**src/rtl/reg_write_arbiter.sv**
```systemverilog
// reg_write_arbiter: round-robin arbiter that shares the write port of a
// register bank among NUM_REQ requesters. It supports bounded locked bursts
// and drives registered one-hot write enables plus a shared data bus.
module reg_write_arbiter #(
    parameter  int NUM_REQ  = 4,
    parameter  int NUM_REGS = 4,
    parameter  int DATA_W   = 8,
    parameter  int MAX_LOCK = 4,
    localparam int ADDR_W   = (NUM_REGS > 1) ? $clog2(NUM_REGS) : 1,
    localparam int OWN_W    = (NUM_REQ > 1) ? $clog2(NUM_REQ) : 1
) (
    input  logic                      clk,
    input  logic                      reset_n,
    input  logic [NUM_REQ-1:0]        req,
    input  logic [NUM_REQ-1:0]        lock,
    input  logic [NUM_REQ*ADDR_W-1:0] addr,
    input  logic [NUM_REQ*DATA_W-1:0] wdata,
    output logic [NUM_REQ-1:0]        gnt,
    output logic [NUM_REGS-1:0]       reg_we,
    output logic [DATA_W-1:0]         reg_wdata,
    output logic [OWN_W-1:0]          owner,
    output logic                      locked,
    output logic                      addr_err
);

    typedef enum logic {
        ST_ARB    = 1'b0,
        ST_LOCKED = 1'b1
    } state_t;

    state_t              r_state;
    state_t              w_state_nxt;
    logic [OWN_W-1:0]    r_rr_ptr;
    logic [OWN_W-1:0]    w_rr_ptr_nxt;
    logic [OWN_W-1:0]    r_owner;
    logic [OWN_W-1:0]    w_owner_nxt;
    logic [3:0]          r_lock_cnt;
    logic [3:0]          w_lock_cnt_nxt;

    logic                w_arb_found;
    logic [OWN_W-1:0]    w_arb_idx;
    logic [NUM_REQ-1:0]  w_gnt;
    logic [OWN_W-1:0]    w_win;
    logic                w_xfer;
    logic [ADDR_W-1:0]   w_addr;
    logic [DATA_W-1:0]   w_wdata;
    logic                w_addr_ok;

    logic [NUM_REGS-1:0] r_reg_we;
    logic [DATA_W-1:0]   r_reg_wdata;
    logic                r_addr_err;

    // Index base+k folded back into 0..NUM_REQ-1 (k is always < NUM_REQ).
    function automatic logic [OWN_W-1:0] wrap_idx(input logic [OWN_W-1:0] base, input int k);
        int sum;
        sum = int'(base) + k;
        if (sum >= NUM_REQ) begin
            sum = sum - NUM_REQ;
        end
        return OWN_W'(sum);
    endfunction

    // Round-robin scan: first asserted request starting at r_rr_ptr.
    always_comb begin
        // NOTE: every signal assigned in a combinational block gets a default
        // first; a path that leaves it unassigned would infer a latch.
        w_arb_found = 1'b0;
        w_arb_idx   = '0;
        for (int k = 0; k < NUM_REQ; k++) begin
            if (!w_arb_found && req[wrap_idx(r_rr_ptr, k)]) begin
                w_arb_found = 1'b1;
                w_arb_idx   = wrap_idx(r_rr_ptr, k);
            end
        end
    end

    // Grant vector: locked owner keeps the port, otherwise the round-robin winner.
    always_comb begin
        w_gnt = '0;
        if (r_state == ST_LOCKED) begin
            w_gnt[r_owner] = req[r_owner];
        end else if (w_arb_found) begin
            w_gnt[w_arb_idx] = 1'b1;
        end
    end

    // The grant is only ever set on a requesting line, so any grant is a transfer.
    assign w_win  = (r_state == ST_LOCKED) ? r_owner : w_arb_idx;
    assign w_xfer = |w_gnt;
    assign gnt    = reset_n ? w_gnt : '0;

    // Winner's address and data, plus range check against the bank size.
    assign w_addr    = addr[w_win*ADDR_W +: ADDR_W];
    assign w_wdata   = wdata[w_win*DATA_W +: DATA_W];
    assign w_addr_ok = ({1'b0, w_addr} < (ADDR_W+1)'(NUM_REGS));

    // FSM next-state: arbitration, burst counting and pointer updates.
    always_comb begin
        w_state_nxt    = r_state;
        w_rr_ptr_nxt   = r_rr_ptr;
        w_owner_nxt    = r_owner;
        w_lock_cnt_nxt = r_lock_cnt;
        case (r_state)
            ST_ARB: begin
                if (w_xfer) begin
                    w_rr_ptr_nxt = wrap_idx(w_win, 1);
                    w_owner_nxt  = w_win;
                    if (lock[w_win] && (MAX_LOCK > 1)) begin
                        w_state_nxt    = ST_LOCKED;
                        w_lock_cnt_nxt = 4'd1;
                    end
                end
            end
            ST_LOCKED: begin
                if (!req[r_owner]) begin
                    // Owner went idle: release without a transfer.
                    w_state_nxt    = ST_ARB;
                    w_lock_cnt_nxt = 4'd0;
                end else if (!lock[r_owner] || ((r_lock_cnt + 4'd1) == 4'(MAX_LOCK))) begin
                    // Last transfer of the burst: voluntary or forced by the cap.
                    w_state_nxt    = ST_ARB;
                    w_lock_cnt_nxt = 4'd0;
                end else begin
                    w_lock_cnt_nxt = r_lock_cnt + 4'd1;
                end
            end
            default: begin
                w_state_nxt    = ST_ARB;
                w_lock_cnt_nxt = 4'd0;
            end
        endcase
    end

    // FSM state registers.
    always_ff @(posedge clk or negedge reset_n) begin
        if (!reset_n) begin
            r_state    <= ST_ARB;
            r_rr_ptr   <= '0;
            r_owner    <= '0;
            r_lock_cnt <= 4'd0;
        end else begin
            // NOTE: sequential state uses non-blocking assignments so every
            // flop samples pre-edge values regardless of statement order.
            r_state    <= w_state_nxt;
            r_rr_ptr   <= w_rr_ptr_nxt;
            r_owner    <= w_owner_nxt;
            r_lock_cnt <= w_lock_cnt_nxt;
        end
    end

    // Register-bank write port: one-cycle enable pulse, data held between writes.
    always_ff @(posedge clk or negedge reset_n) begin
        if (!reset_n) begin
            r_reg_we    <= '0;
            r_reg_wdata <= '0;
            r_addr_err  <= 1'b0;
        end else begin
            r_reg_we   <= '0;
            r_addr_err <= 1'b0;
            if (w_xfer) begin
                r_reg_wdata <= w_wdata;
                if (w_addr_ok) begin
                    r_reg_we <= NUM_REGS'(1) << w_addr;
                end else begin
                    r_addr_err <= 1'b1;
                end
            end
        end
    end

    assign reg_we    = r_reg_we;
    assign reg_wdata = r_reg_wdata;
    assign addr_err  = r_addr_err;
    assign owner     = r_owner;
    assign locked    = (r_state == ST_LOCKED);

endmodule

```
**config.mk**
```make
export PLATFORM = ihp-sg13g2
export DESIGN_NAME = reg_write_arbiter
export DESIGN_NICKNAME = d
export VERILOG_FILES = /design/src/rtl/reg_write_arbiter.sv
export SDC_FILE = /design/constraint.sdc
export NUM_CORES = 1
export LEC_CHECK = 0
export BUFFER_PORTS_ARGS = -buffer_cell sg13g2_buf_2
export CAP_MARGIN = 20
export CORE_ASPECT_RATIO = 1.25
export CORE_MARGIN = 22
export CORE_UTILIZATION = 28
export DETAILED_ROUTE_END_ITERATION = 8
export PLACE_DENSITY = 0.52
export SETUP_SLACK_MARGIN = 0.2
export SLEW_MARGIN = 20
export SYNTH_ARGS = -nofsm -noshare
export SYNTH_HDL_FRONTEND = slang
export SYNTH_SLANG_ARGS = --single-unit
```
**constraint.sdc**
```tcl
create_clock -name clk -period 2.9 [get_ports clk]
set_input_delay 0.145 -clock clk [delete_from_list [all_inputs] [get_ports clk]]
set_output_delay 0.145 -clock clk [all_outputs]
set_load 0.02 [all_outputs]
```
==> results by group, run 1 <==
Layout
  – Nets@finish: 269
  – Post-Layout Cell Count: 220
  – Layout Area Growth over Synthesis: 25.49%
  – Commonest non-fill, non-tap cell in the layout: buf_2
  – Inserted Diodes: 0
  – Fraction of layout cells with a size suffix above 1: 0.4000
  – Most frequent cells in the layout: buf_2 (68), dfrbpq_1 (21), nor2_1 (12), inv_1 (11), mux4_1 (11)

Timing
  – Final setup vio count: 0
  – Worst-margin pin slew: 0.4656 ns
  – Slew Limit Fails: 0
  – Final worst path period need: 1.861 ns
  – Max Fclk: 537.4 MHz
  – Final Worst Setup Slack: 1.039 ns
  – Final period util: 0.6416
  – Hold_ws: 0.1828 ns
  – Hold Fails Final Rpt: 0
  – Pins over their fanout limit: 0
  – Layout Skew: 0.003076 ns
  – Setup TNS: 0 ns
  – Max-slew headroom: 0.8143
  – RSZ-0062 raised after global routing: no

CTS
  – Hold_buf cts: 0
  – CTS tree: done
  – # resized after CTS: 0
  – Clk buf depth: 2
  – Later-pin clock latency in the skew report: 0.19 ns
  – Buffer count from post-CTS setup fixing: 0
  – CTS buffer count: 5
  – Clock transition at the registers of the reported paths: 0.04 ns
  – CTS root buffer: buf_4
  – H-Tree Depth: 2
  – Clk sinks: 21

Route
  – Via count: 1271
  – # DRC: 0
  – Post-DR wirelength/cell: 29.48 um
  – Starting DRC count in detailed routing: 39
  – Antenna Nets Post-Route: 0
  – Final Routed Wirelength: 6.486 mm
  – DR WL Metal3: 3.475 mm
  – TritonRoute pass-1 iters: 4
  – Wire length on Metal4: 16 um
  – Drt via density: 5.777
  – Wl on Metal2: 2.994 mm

Yosys
  – Syn Inst Count: 143
  – Syn nets: 193
  – Post-Syn Area: 2613 um^2
  – Flip-flop and latch count after synthesis: 21
  – Sequential share of the synthesized area: 0.3938
  – Netlist cell types: 31
  – Avg Cell Area, Syn: 18.27 um^2
  – Yosys warns: 1

Floorplanning
  – Tapcell Cnt: 0
  – Die area: 19820 um^2
  – Row cnt: 28
  – Die Y: 152 um
  – Starting Density: 0.2873
  – IO Pins: 70
  – Core Footprint: 9094 um^2
  – Die Span X: 130.4 um

Run
  – Max cap viols: 0

Worst setup path
  – Worst r2r src: r_rr_ptr[1]$_DFFE_PN0P_
  – R2R Setup Slk: 1.04 ns
  – Req. time, crit path: 2.98 ns
  – CP max-delay cell: o21ai_1
  – Critical setup path kind: flip-flop to flip-flop
  – R2R depth: 7
  – Startpoint types: flip-flop
  – WP data arrival: 1.94 ns
  – Endpoint type of the worst setup path: flip-flop
  – Worst R2R End: reg_wdata[6]$_DFFE_PN0P_
  – Critical path cell sequence: or2_2 > a21o_1 > nand3_1 > and3_1 > o21ai_1 > buf_1 > mux2_2
  – Source of the critical timing path: r_rr_ptr[1]$_DFFE_PN0P_
  – Max stage delay on crit path: 0.37 ns
  – Highest fanout seen on the critical path: 8

GRT
  – Largest net degree at the start of global routing: 9
  – First-pass GRT wire length: 9.583 mm
  – Initial antenna violation count: 0
  – Vias in the first global route: 1365
  – GR Overflow Total: 0
  – GRT Resource Usage Total: 0.04397

Power and ir drop
  – Power Dens Cells: 498.1 nW/um^2
  – Pleak: 378.3 nW
  – Worst vdd ir: 6.906 mV

Placed design
  – DP Cell Count: 212
  – PortBufs: 68
  – DP HPWL: 5.532 mm
  – Setup slack after placement: 0.9992 ns
  – RD Place Congestion: 0.6110

Run status
  – Outcome: finished, final reports clean

Worst hold path
  – Hold Path Class: input port to async pin
worst max-delay path by stage:
stage,depth (start not counted),endpoint,slack [ns]
after global routing,7,reg_wdata[5]$_DFFE_PN0P_,0.86
after CTS,7,reg_wdata[5]$_DFFE_PN0P_,1.00
final,7,reg_wdata[6]$_DFFE_PN0P_,1.04
after global placement,9,reg_we[2]$_DFF_PN0_,1.10
after floorplan,8,reg_wdata[0]$_DFFE_PN0P_,1.59
after detailed placement,7,reg_wdata[5]$_DFFE_PN0P_,1.0
worst max-delay path: cells and delay by family, from the launching register on:
family          cells  cell delay (ns)
compound gates      2             0.47
flops               1             0.25
simple gates        3             0.54
buf+inv             1             0.26
mux                 1             0.22
routing by layer:
layer   GRT usage  share of wire  up-vias
Metal5          0              0        -
Metal4          0         0.0025        0
Metal3    0.08308           0.54        4
Metal2    0.09345           0.46      576
Metal1          -              -      691
synth_stat cells, drive strengths merged:
cell type / number / area, um^2
o21ai: 5 / 45.36
or2: 4 / 38.10
and2: 3 / 27.22
nor4: 1 / 10.89
nand2b: 6 / 59.88
a221oi: 1 / 14.52
and3: 2 / 25.40
buf: 6 / 90.72
a21oi: 5 / 45.36
tielo: 1 / 7.258
nand3: 6 / 54.43
a22oi: 4 / 43.39
nand2: 10 / 79.83
inv: 8 / 43.55
nor2b: 10 / 90.72
a21o: 9 / 114.3
nor2: 13 / 97.98
nor3: 3 / 34.47
xnor2: 1 / 14.52
nand4: 2 / 21.77
mux2: 9 / 179.6
nand3b: 2 / 25.40
mux4: 11 / 419.1
dfrbpq: 21 / 1029
layout make-up:
cell class                      count  area, um^2
Clock buffer                        5       72.58
Timing Repair Buffer               75       667.7
Multi-Input combinational cell    107        1442
Inverter                            8       43.55
Sequential cell                    21        1029
Tie cell                            1       7.258
Clock inverter                      3       16.33
Fill cell                         604        5815
flip-flops by register name, indices dropped and copies added (netlist names):
signal      count
r_lock_cnt      4
locked          1
reg_we          4
owner           2
r_rr_ptr        2
reg_wdata       8
power breakdown:
| group | switching [mW] | total (mW) | internal (mW) |
|---|---|---|---|
| clock network | 0.0676 | 0.135 | 0.0666 |
| logic | 0.390 | 0.867 | 0.477 |
| registers | 0.0601 | 0.632 | 0.572 |
through the flow:
step / util / power, mW / instance area, um^2
2_1_floorplan: - / 1.328 / 2613
3_3_place_gp: 0.3508 / 1.523 / 3190
3_5_place_dp: 0.3508 / 1.514 / 3190
4_1_cts: 0.3605 / 1.657 / 3279
5_1_grt: 0.3605 / 1.733 / 3279
6_report: 0.3605 / 1.633 / 3279
cells by family (layout without fill, tap and decap cells):
family / count (synthesis) / count (layout) / share of synthesized area
AOI/OAI and AO/OA: 24 / 24 / 0.1006
xor gates and xnor gates: 1 / 1 / 0.005556
buffers and inverters: 14 / 91 / 0.05139
DFF: 21 / 21 / 0.3938
muxes: 20 / 20 / 0.2292
other: 1 / 1 / 0.002778
and+or+nand+nor: 62 / 62 / 0.2167
No activity file was read; power rests on OpenSTA's default activity.
==> run 2, diff against run 1 <==
clock period = 1.9 ns   (was 2.9 ns; I/O delays follow)
==> run 2 against run 1 <==
Net effect: global-route usage is 0.13 points higher; power is 54% higher; worst hold slack worse by 0.042 ns; clock power grew 53%; cell count is 1.4% higher; die area did not move; final area is 0.89% higher; sequential power grew 53%; via count up 5.3%; non-clock buffer count increased by 3; critical path type unchanged; largest power group unchanged.
==> results by group, run 2 (synthesis gave the netlist of run 1 again) <==
Placed design
  – DP HPWL: 5.698 mm
  – RD Place Congestion: 0.6107
  – Placed Area: 3219 um^2
  – PortBufs: 68
  – DP Cell Count: 215
  – Setup slack after placement: 0.3500 ns

Timing
  – Max-slew headroom: 0.9041
  – Hold Fails Final Rpt: 0
  – Max Fclk: 644.0 MHz
  – Setup TNS: 0 ns
  – RSZ-0062 raised after global routing: no
  – Final setup vio count: 0
  – Hold_ws: 0.1404 ns
  – Slew Limit Fails: 0
  – Final worst path period need: 1.553 ns
  – Final Worst Setup Slack: 0.3472 ns
  – Worst-margin pin slew: 0.2403 ns
  – Layout Skew: 0.004205 ns
  – Pins over their fanout limit: 0
  – Final period util: 0.8173

Floorplanning
  – Core Footprint: 9094 um^2
  – Tapcell Cnt: 0
  – Die Span X: 130.4 um
  – Starting Density: 0.2873
  – Row cnt: 28
  – Die area: 19820 um^2
  – Die Y: 152 um
  – IO Pins: 70

CTS
  – CTS tree: done
  – H-Tree Depth: 2
  – CTS buffer count: 5
  – Hold_buf cts: 0
  – Buffer count from post-CTS setup fixing: 0
  – # resized after CTS: 0
  – Later-pin clock latency in the skew report: 0.19 ns
  – Clk sinks: 21
  – Clk buf depth: 2
  – CTS root buffer: buf_4
  – Clock transition at the registers of the reported paths: 0.04 ns

Layout
  – Inserted Diodes: 0
  – # fillers: 594
  – Post-Layout Cell Count: 223
  – Fraction of layout cells with a size suffix above 1: 0.3991
  – Layout Area Growth over Synthesis: 26.60%
  – Final instance area: 3308 um^2
  – Nets@finish: 272
  – Core Util, Final: 0.3637
  – Commonest non-fill, non-tap cell in the layout: buf_2
  – Largest register FFs: 8
  – Most frequent cells in the layout: buf_2 (68), dfrbpq_1 (21), nor2_1 (12), inv_1 (11), mux4_1 (11)

GRT
  – Largest net degree at the start of global routing: 9
  – Vias in the first global route: 1375
  – GR Overflow Total: 0
  – Initial antenna violation count: 0
  – GRT Resource Usage Total: 0.04528
  – First-pass GRT wire length: 9.964 mm

Worst setup path
  – Critical path cell sequence: or2_2 > a21o_1 > nand3_1 > mux2_2 > buf_1 > mux4_1 > nand2b_2 > nor2_1
  – Worst r2r src: r_rr_ptr[1]$_DFFE_PN0P_
  – Startpoint types: flip-flop
  – Endpoint type of the worst setup path: flip-flop
  – Source of the critical timing path: r_rr_ptr[1]$_DFFE_PN0P_
  – Req. time, crit path: 1.97 ns
  – Max stage delay on crit path: 0.25 ns
  – Highest fanout seen on the critical path: 8
  – WP data arrival: 1.62 ns
  – Critical setup path kind: flip-flop to flip-flop
  – CP max-delay cell: dfrbpq_1
  – R2R Setup Slk: 0.35 ns

Route
  – Antenna Nets Post-Route: 0
  – Starting DRC count in detailed routing: 50
  – TritonRoute pass-1 iters: 4
  – Post-DR wirelength/cell: 29.98 um
  – Drt via density: 6.000
  – Wire length on Metal4: 162 um
  – # DRC: 0
  – Final Routed Wirelength: 6.685 mm
  – DR WL Metal3: 3.474 mm
  – Via count: 1338
  – Wl on Metal2: 3.048 mm

Power and ir drop
  – Worst vdd ir: 7.210 mV
  – Power Dens Cells: 762.1 nW/um^2
  – Tot Pwr: 2.521 mW
  – Pleak: 377.3 nW

Worst hold path
  – Hold Path Class: input port to async pin

Run status
  – Outcome: finished, final reports clean

Run
  – Max cap viols: 0
## run 2: changes by cell type in the layout (fill, tap and decap cells not counted), sizes merged
cell and change:
buf +3
## run 2: per-layer routing
metal | GRT usage | vias to the layer above | share of wire
Metal3 | 0.08080 | 27 | 0.52
Metal5 | 0 | - | 0
Metal2 | 0.1025 | 611 | 0.46
Metal1 | - | 700 | -
Metal4 | 0 | 0 | 0.024
## run 2: report_power, final
part / switching [mW] / internal [mW] / total, mW
logic: 0.603 / 0.742 / 1.35
registers: 0.0975 / 0.873 / 0.970
clock network: 0.103 / 0.102 / 0.206
## run 2: cell type report
type	count	area, um^2	area share
Clock buffer	5	72.58	0.02194
Clock inverter	3	16.33	0.004937
Inverter	8	43.55	0.01317
Multi-Input combinational cell	107	1442	0.4361
Sequential cell	21	1029	0.3110
Tie cell	1	7.258	0.002194
Timing Repair Buffer	78	696.7	0.2106
## run 2: critical path, delay by kind of cell (launching register included)
family          cells  cell delay, ns
compound gates      1            0.10
buf+inv             1            0.21
flops               1            0.25
mux                 2            0.41
simple gates        4            0.47
## run 2: worst paths after layout
| path | end | depth (start not counted) |
|---|---|---|
| min reg2reg | reg_wdata[7]$_DFFE_PN0P_ | 1 |
| max | reg_we[2]$_DFF_PN0_ | 8 |
| min in group clk | reg_we[0]$_DFF_PN0_ | 3 |
| max in group asynchronous | reg_wdata[0]$_DFFE_PN0P_ | 3 |
| max reg2reg | reg_we[2]$_DFF_PN0_ | 8 |
| min | reg_wdata[3]$_DFFE_PN0P_ | 1 |
==> run 3, diff against run 2 <==
PLACE_DENSITY = 0.53   (was 0.52)
clock period = 1.4 ns   (was 1.9 ns; I/O delays follow)
==> run 3 against run 2 <==
Net effect: via count increased by 3.4%; non-clock buffer count up 24; sequential share of layout area fell by 2.7 points; worst hold slack worse by 0.069 ns; maximum frequency up 16%; final area rose by 9.8%; core utilization increased by 3.6 points; die area unchanged; critical path type unchanged; highest routed layer unchanged.
==> results by group, run 3 (synthesis gave the netlist of run 1 again) <==
Run status
  – Outcome: finished, final reports clean

Route
  – Drt via density: 5.599
  – Starting DRC count in detailed routing: 57
  – TritonRoute pass-1 iters: 4
  – Post-DR wirelength/cell: 28.18 um
  – # DRC: 0
  – Via count: 1383
  – DR WL Metal3: 3.571 mm
  – Wire length on Metal4: 55 um
  – Final Routed Wirelength: 6.961 mm
  – Antenna Nets Post-Route: 0
  – Wl on Metal2: 3.335 mm

Timing
  – RSZ-0062 raised after global routing: yes
  – Pins over their fanout limit: 0
  – Layout Skew: 0.004697 ns
  – Worst-margin pin slew: 0.2238 ns
  – Setup TNS: 0 ns
  – Max Fclk: 746.8 MHz
  – Slew Limit Fails: 0
  – Final worst path period need: 1.339 ns
  – Max-slew headroom: 0.9107
  – Final period util: 0.9565
  – Final setup vio count: 0
  – Hold_ws: 0.07127 ns
  – Hold Fails Final Rpt: 0

CTS
  – Clk buf depth: 2
  – H-Tree Depth: 2
  – CTS buffer count: 5
  – CTS tree: done
  – Clock transition at the registers of the reported paths: 0.05 ns
  – Clk sinks: 21
  – Hold_buf cts: 0
  – CTS root buffer: buf_4
  – Later-pin clock latency in the skew report: 0.19 ns

Floorplanning
  – Die Span X: 130.4 um
  – Die Y: 152 um
  – IO Pins: 70
  – Core Footprint: 9094 um^2
  – Starting Density: 0.2873
  – Tapcell Cnt: 0
  – Row cnt: 28
  – Die area: 19820 um^2

Worst setup path
  – R2R depth: 9
  – Worst r2r src: r_rr_ptr[0]$_DFFE_PN0P_
  – Critical setup path kind: flip-flop to flip-flop
  – R2R Setup Slk: 0.06 ns
  – Highest fanout seen on the critical path: 8
  – WP data arrival: 1.41 ns
  – Startpoint types: flip-flop
  – Endpoint type of the worst setup path: flip-flop
  – Req. time, crit path: 1.47 ns
  – Worst R2R End: reg_wdata[5]$_DFFE_PN0P_

Layout
  – Inserted Diodes: 0
  – Layout Area Growth over Synthesis: 39.03%
  – Commonest non-fill, non-tap cell in the layout: buf_2
  – Post-Layout Cell Count: 247
  – Most frequent cells in the layout: buf_2 (70), buf_1 (25), dfrbpq_1 (19), mux4_1 (11)
  – Fraction of layout cells with a size suffix above 1: 0.4251
  – Nets@finish: 296
  – Largest register FFs: 8
  – # fillers: 593

GRT
  – GR Overflow Total: 0
  – GRT Resource Usage Total: 0.04744
  – Initial antenna violation count: 0
  – Largest net degree at the start of global routing: 9
  – Vias in the first global route: 1484
  – First-pass GRT wire length: 10.41 mm

Placed design
  – DP HPWL: 5.738 mm
  – PortBufs: 68
  – DP Cell Count: 226
  – RD Place Congestion: 0.6173

Worst hold path
  – Hold Path Class: input port to async pin

Power and ir drop
  – Power Dens Cells: 1068 nW/um^2
  – Pleak: 360.6 nW
  – Worst vdd ir: 6.018 mV
  – Tot Pwr: 3.878 mW

Run
  – Max cap viols: 0
[run 3: what timing repair did]
item                                   in CTS  in global routing
gates resized for setup                    11                  1
setup endpoints to repair                  25                 25
setup buffers                              10                  3
pin swaps                                  11                  3
endpoints found under the hold margin       0                  0
[run 3: per-stage QoR]
| stage | setup slack, ns | area [um^2] | utilization |
|---|---|---|---|
| final | 0.06091 | 3632 | 0.3994 |
| after global routing | -0.06024 | 3632 | 0.3994 |
| after CTS | 0.06380 | 3605 | 0.3964 |
| after detailed placement | 0.01958 | 3369 | 0.3705 |
| after global placement | 0.01016 | 3369 | 0.3705 |
| after floorplan | 0.1198 | 2625 | - |
[run 3: cell type report]
cell class,count,area [um^2],share of cell area
sequential,21,1032,0.2842
clock inverter,3,16.33,0.004496
timing repair buffer,102,994.3,0.2737
tie,1,7.258,0.001998
clock buffer,5,72.58,0.01998
inverter,8,45.36,0.01249
multi-input combinational,107,1464,0.4031
[run 3: worst max path at each step]
stage | start | end | slack, ns | cells past startpoint
2_1_floorplan | r_rr_ptr[1]$_DFFE_PN0P_ | reg_wdata[0]$_DFFE_PN0P_ | 0.12 | 8
3_3_place_gp | r_rr_ptr[0]$_DFFE_PN0P_ | reg_wdata[3]$_DFFE_PN0P_ | 0.01 | 9
3_5_place_dp | r_rr_ptr[1]$_DFFE_PN0P_ | reg_wdata[4]$_DFFE_PN0P_ | 0.02 | 9
4_1_cts | r_rr_ptr[0]$_DFFE_PN0P_ | reg_wdata[5]$_DFFE_PN0P_ | 0.06 | 9
5_1_grt | r_rr_ptr[1]$_DFFE_PN0P_ | r_lock_cnt[3]$_DFFE_PN0P_ | -0.06 | 10
6_report | r_rr_ptr[0]$_DFFE_PN0P_ | reg_wdata[5]$_DFFE_PN0P_ | 0.06 | 9
[run 3: critical path, cell delays in order, from the launching register on]
cell,delay (ns)
dfrbpq_2,0.22
or2_2,0.11
a21o_1,0.11
nand3_1,0.14
buf_2,0.13
a22oi_1,0.11
o21ai_1,0.08
buf_4,0.11
buf_16,0.09
mux2_2,0.14
[run 3: report_power, final]
group,total [mW],switching (mW),internal [mW]
clock network,0.284,0.146,0.138
logic,2.28,0.939,1.35
registers,1.31,0.119,1.19
[run 3: routing by layer]
layer	part of all wire	track usage	vias to the layer above
Metal1	-	-	746
Metal4	0.0079	0	0
Metal5	0	0	-
Metal3	0.51	0.08660	16
Metal2	0.48	0.1049	621
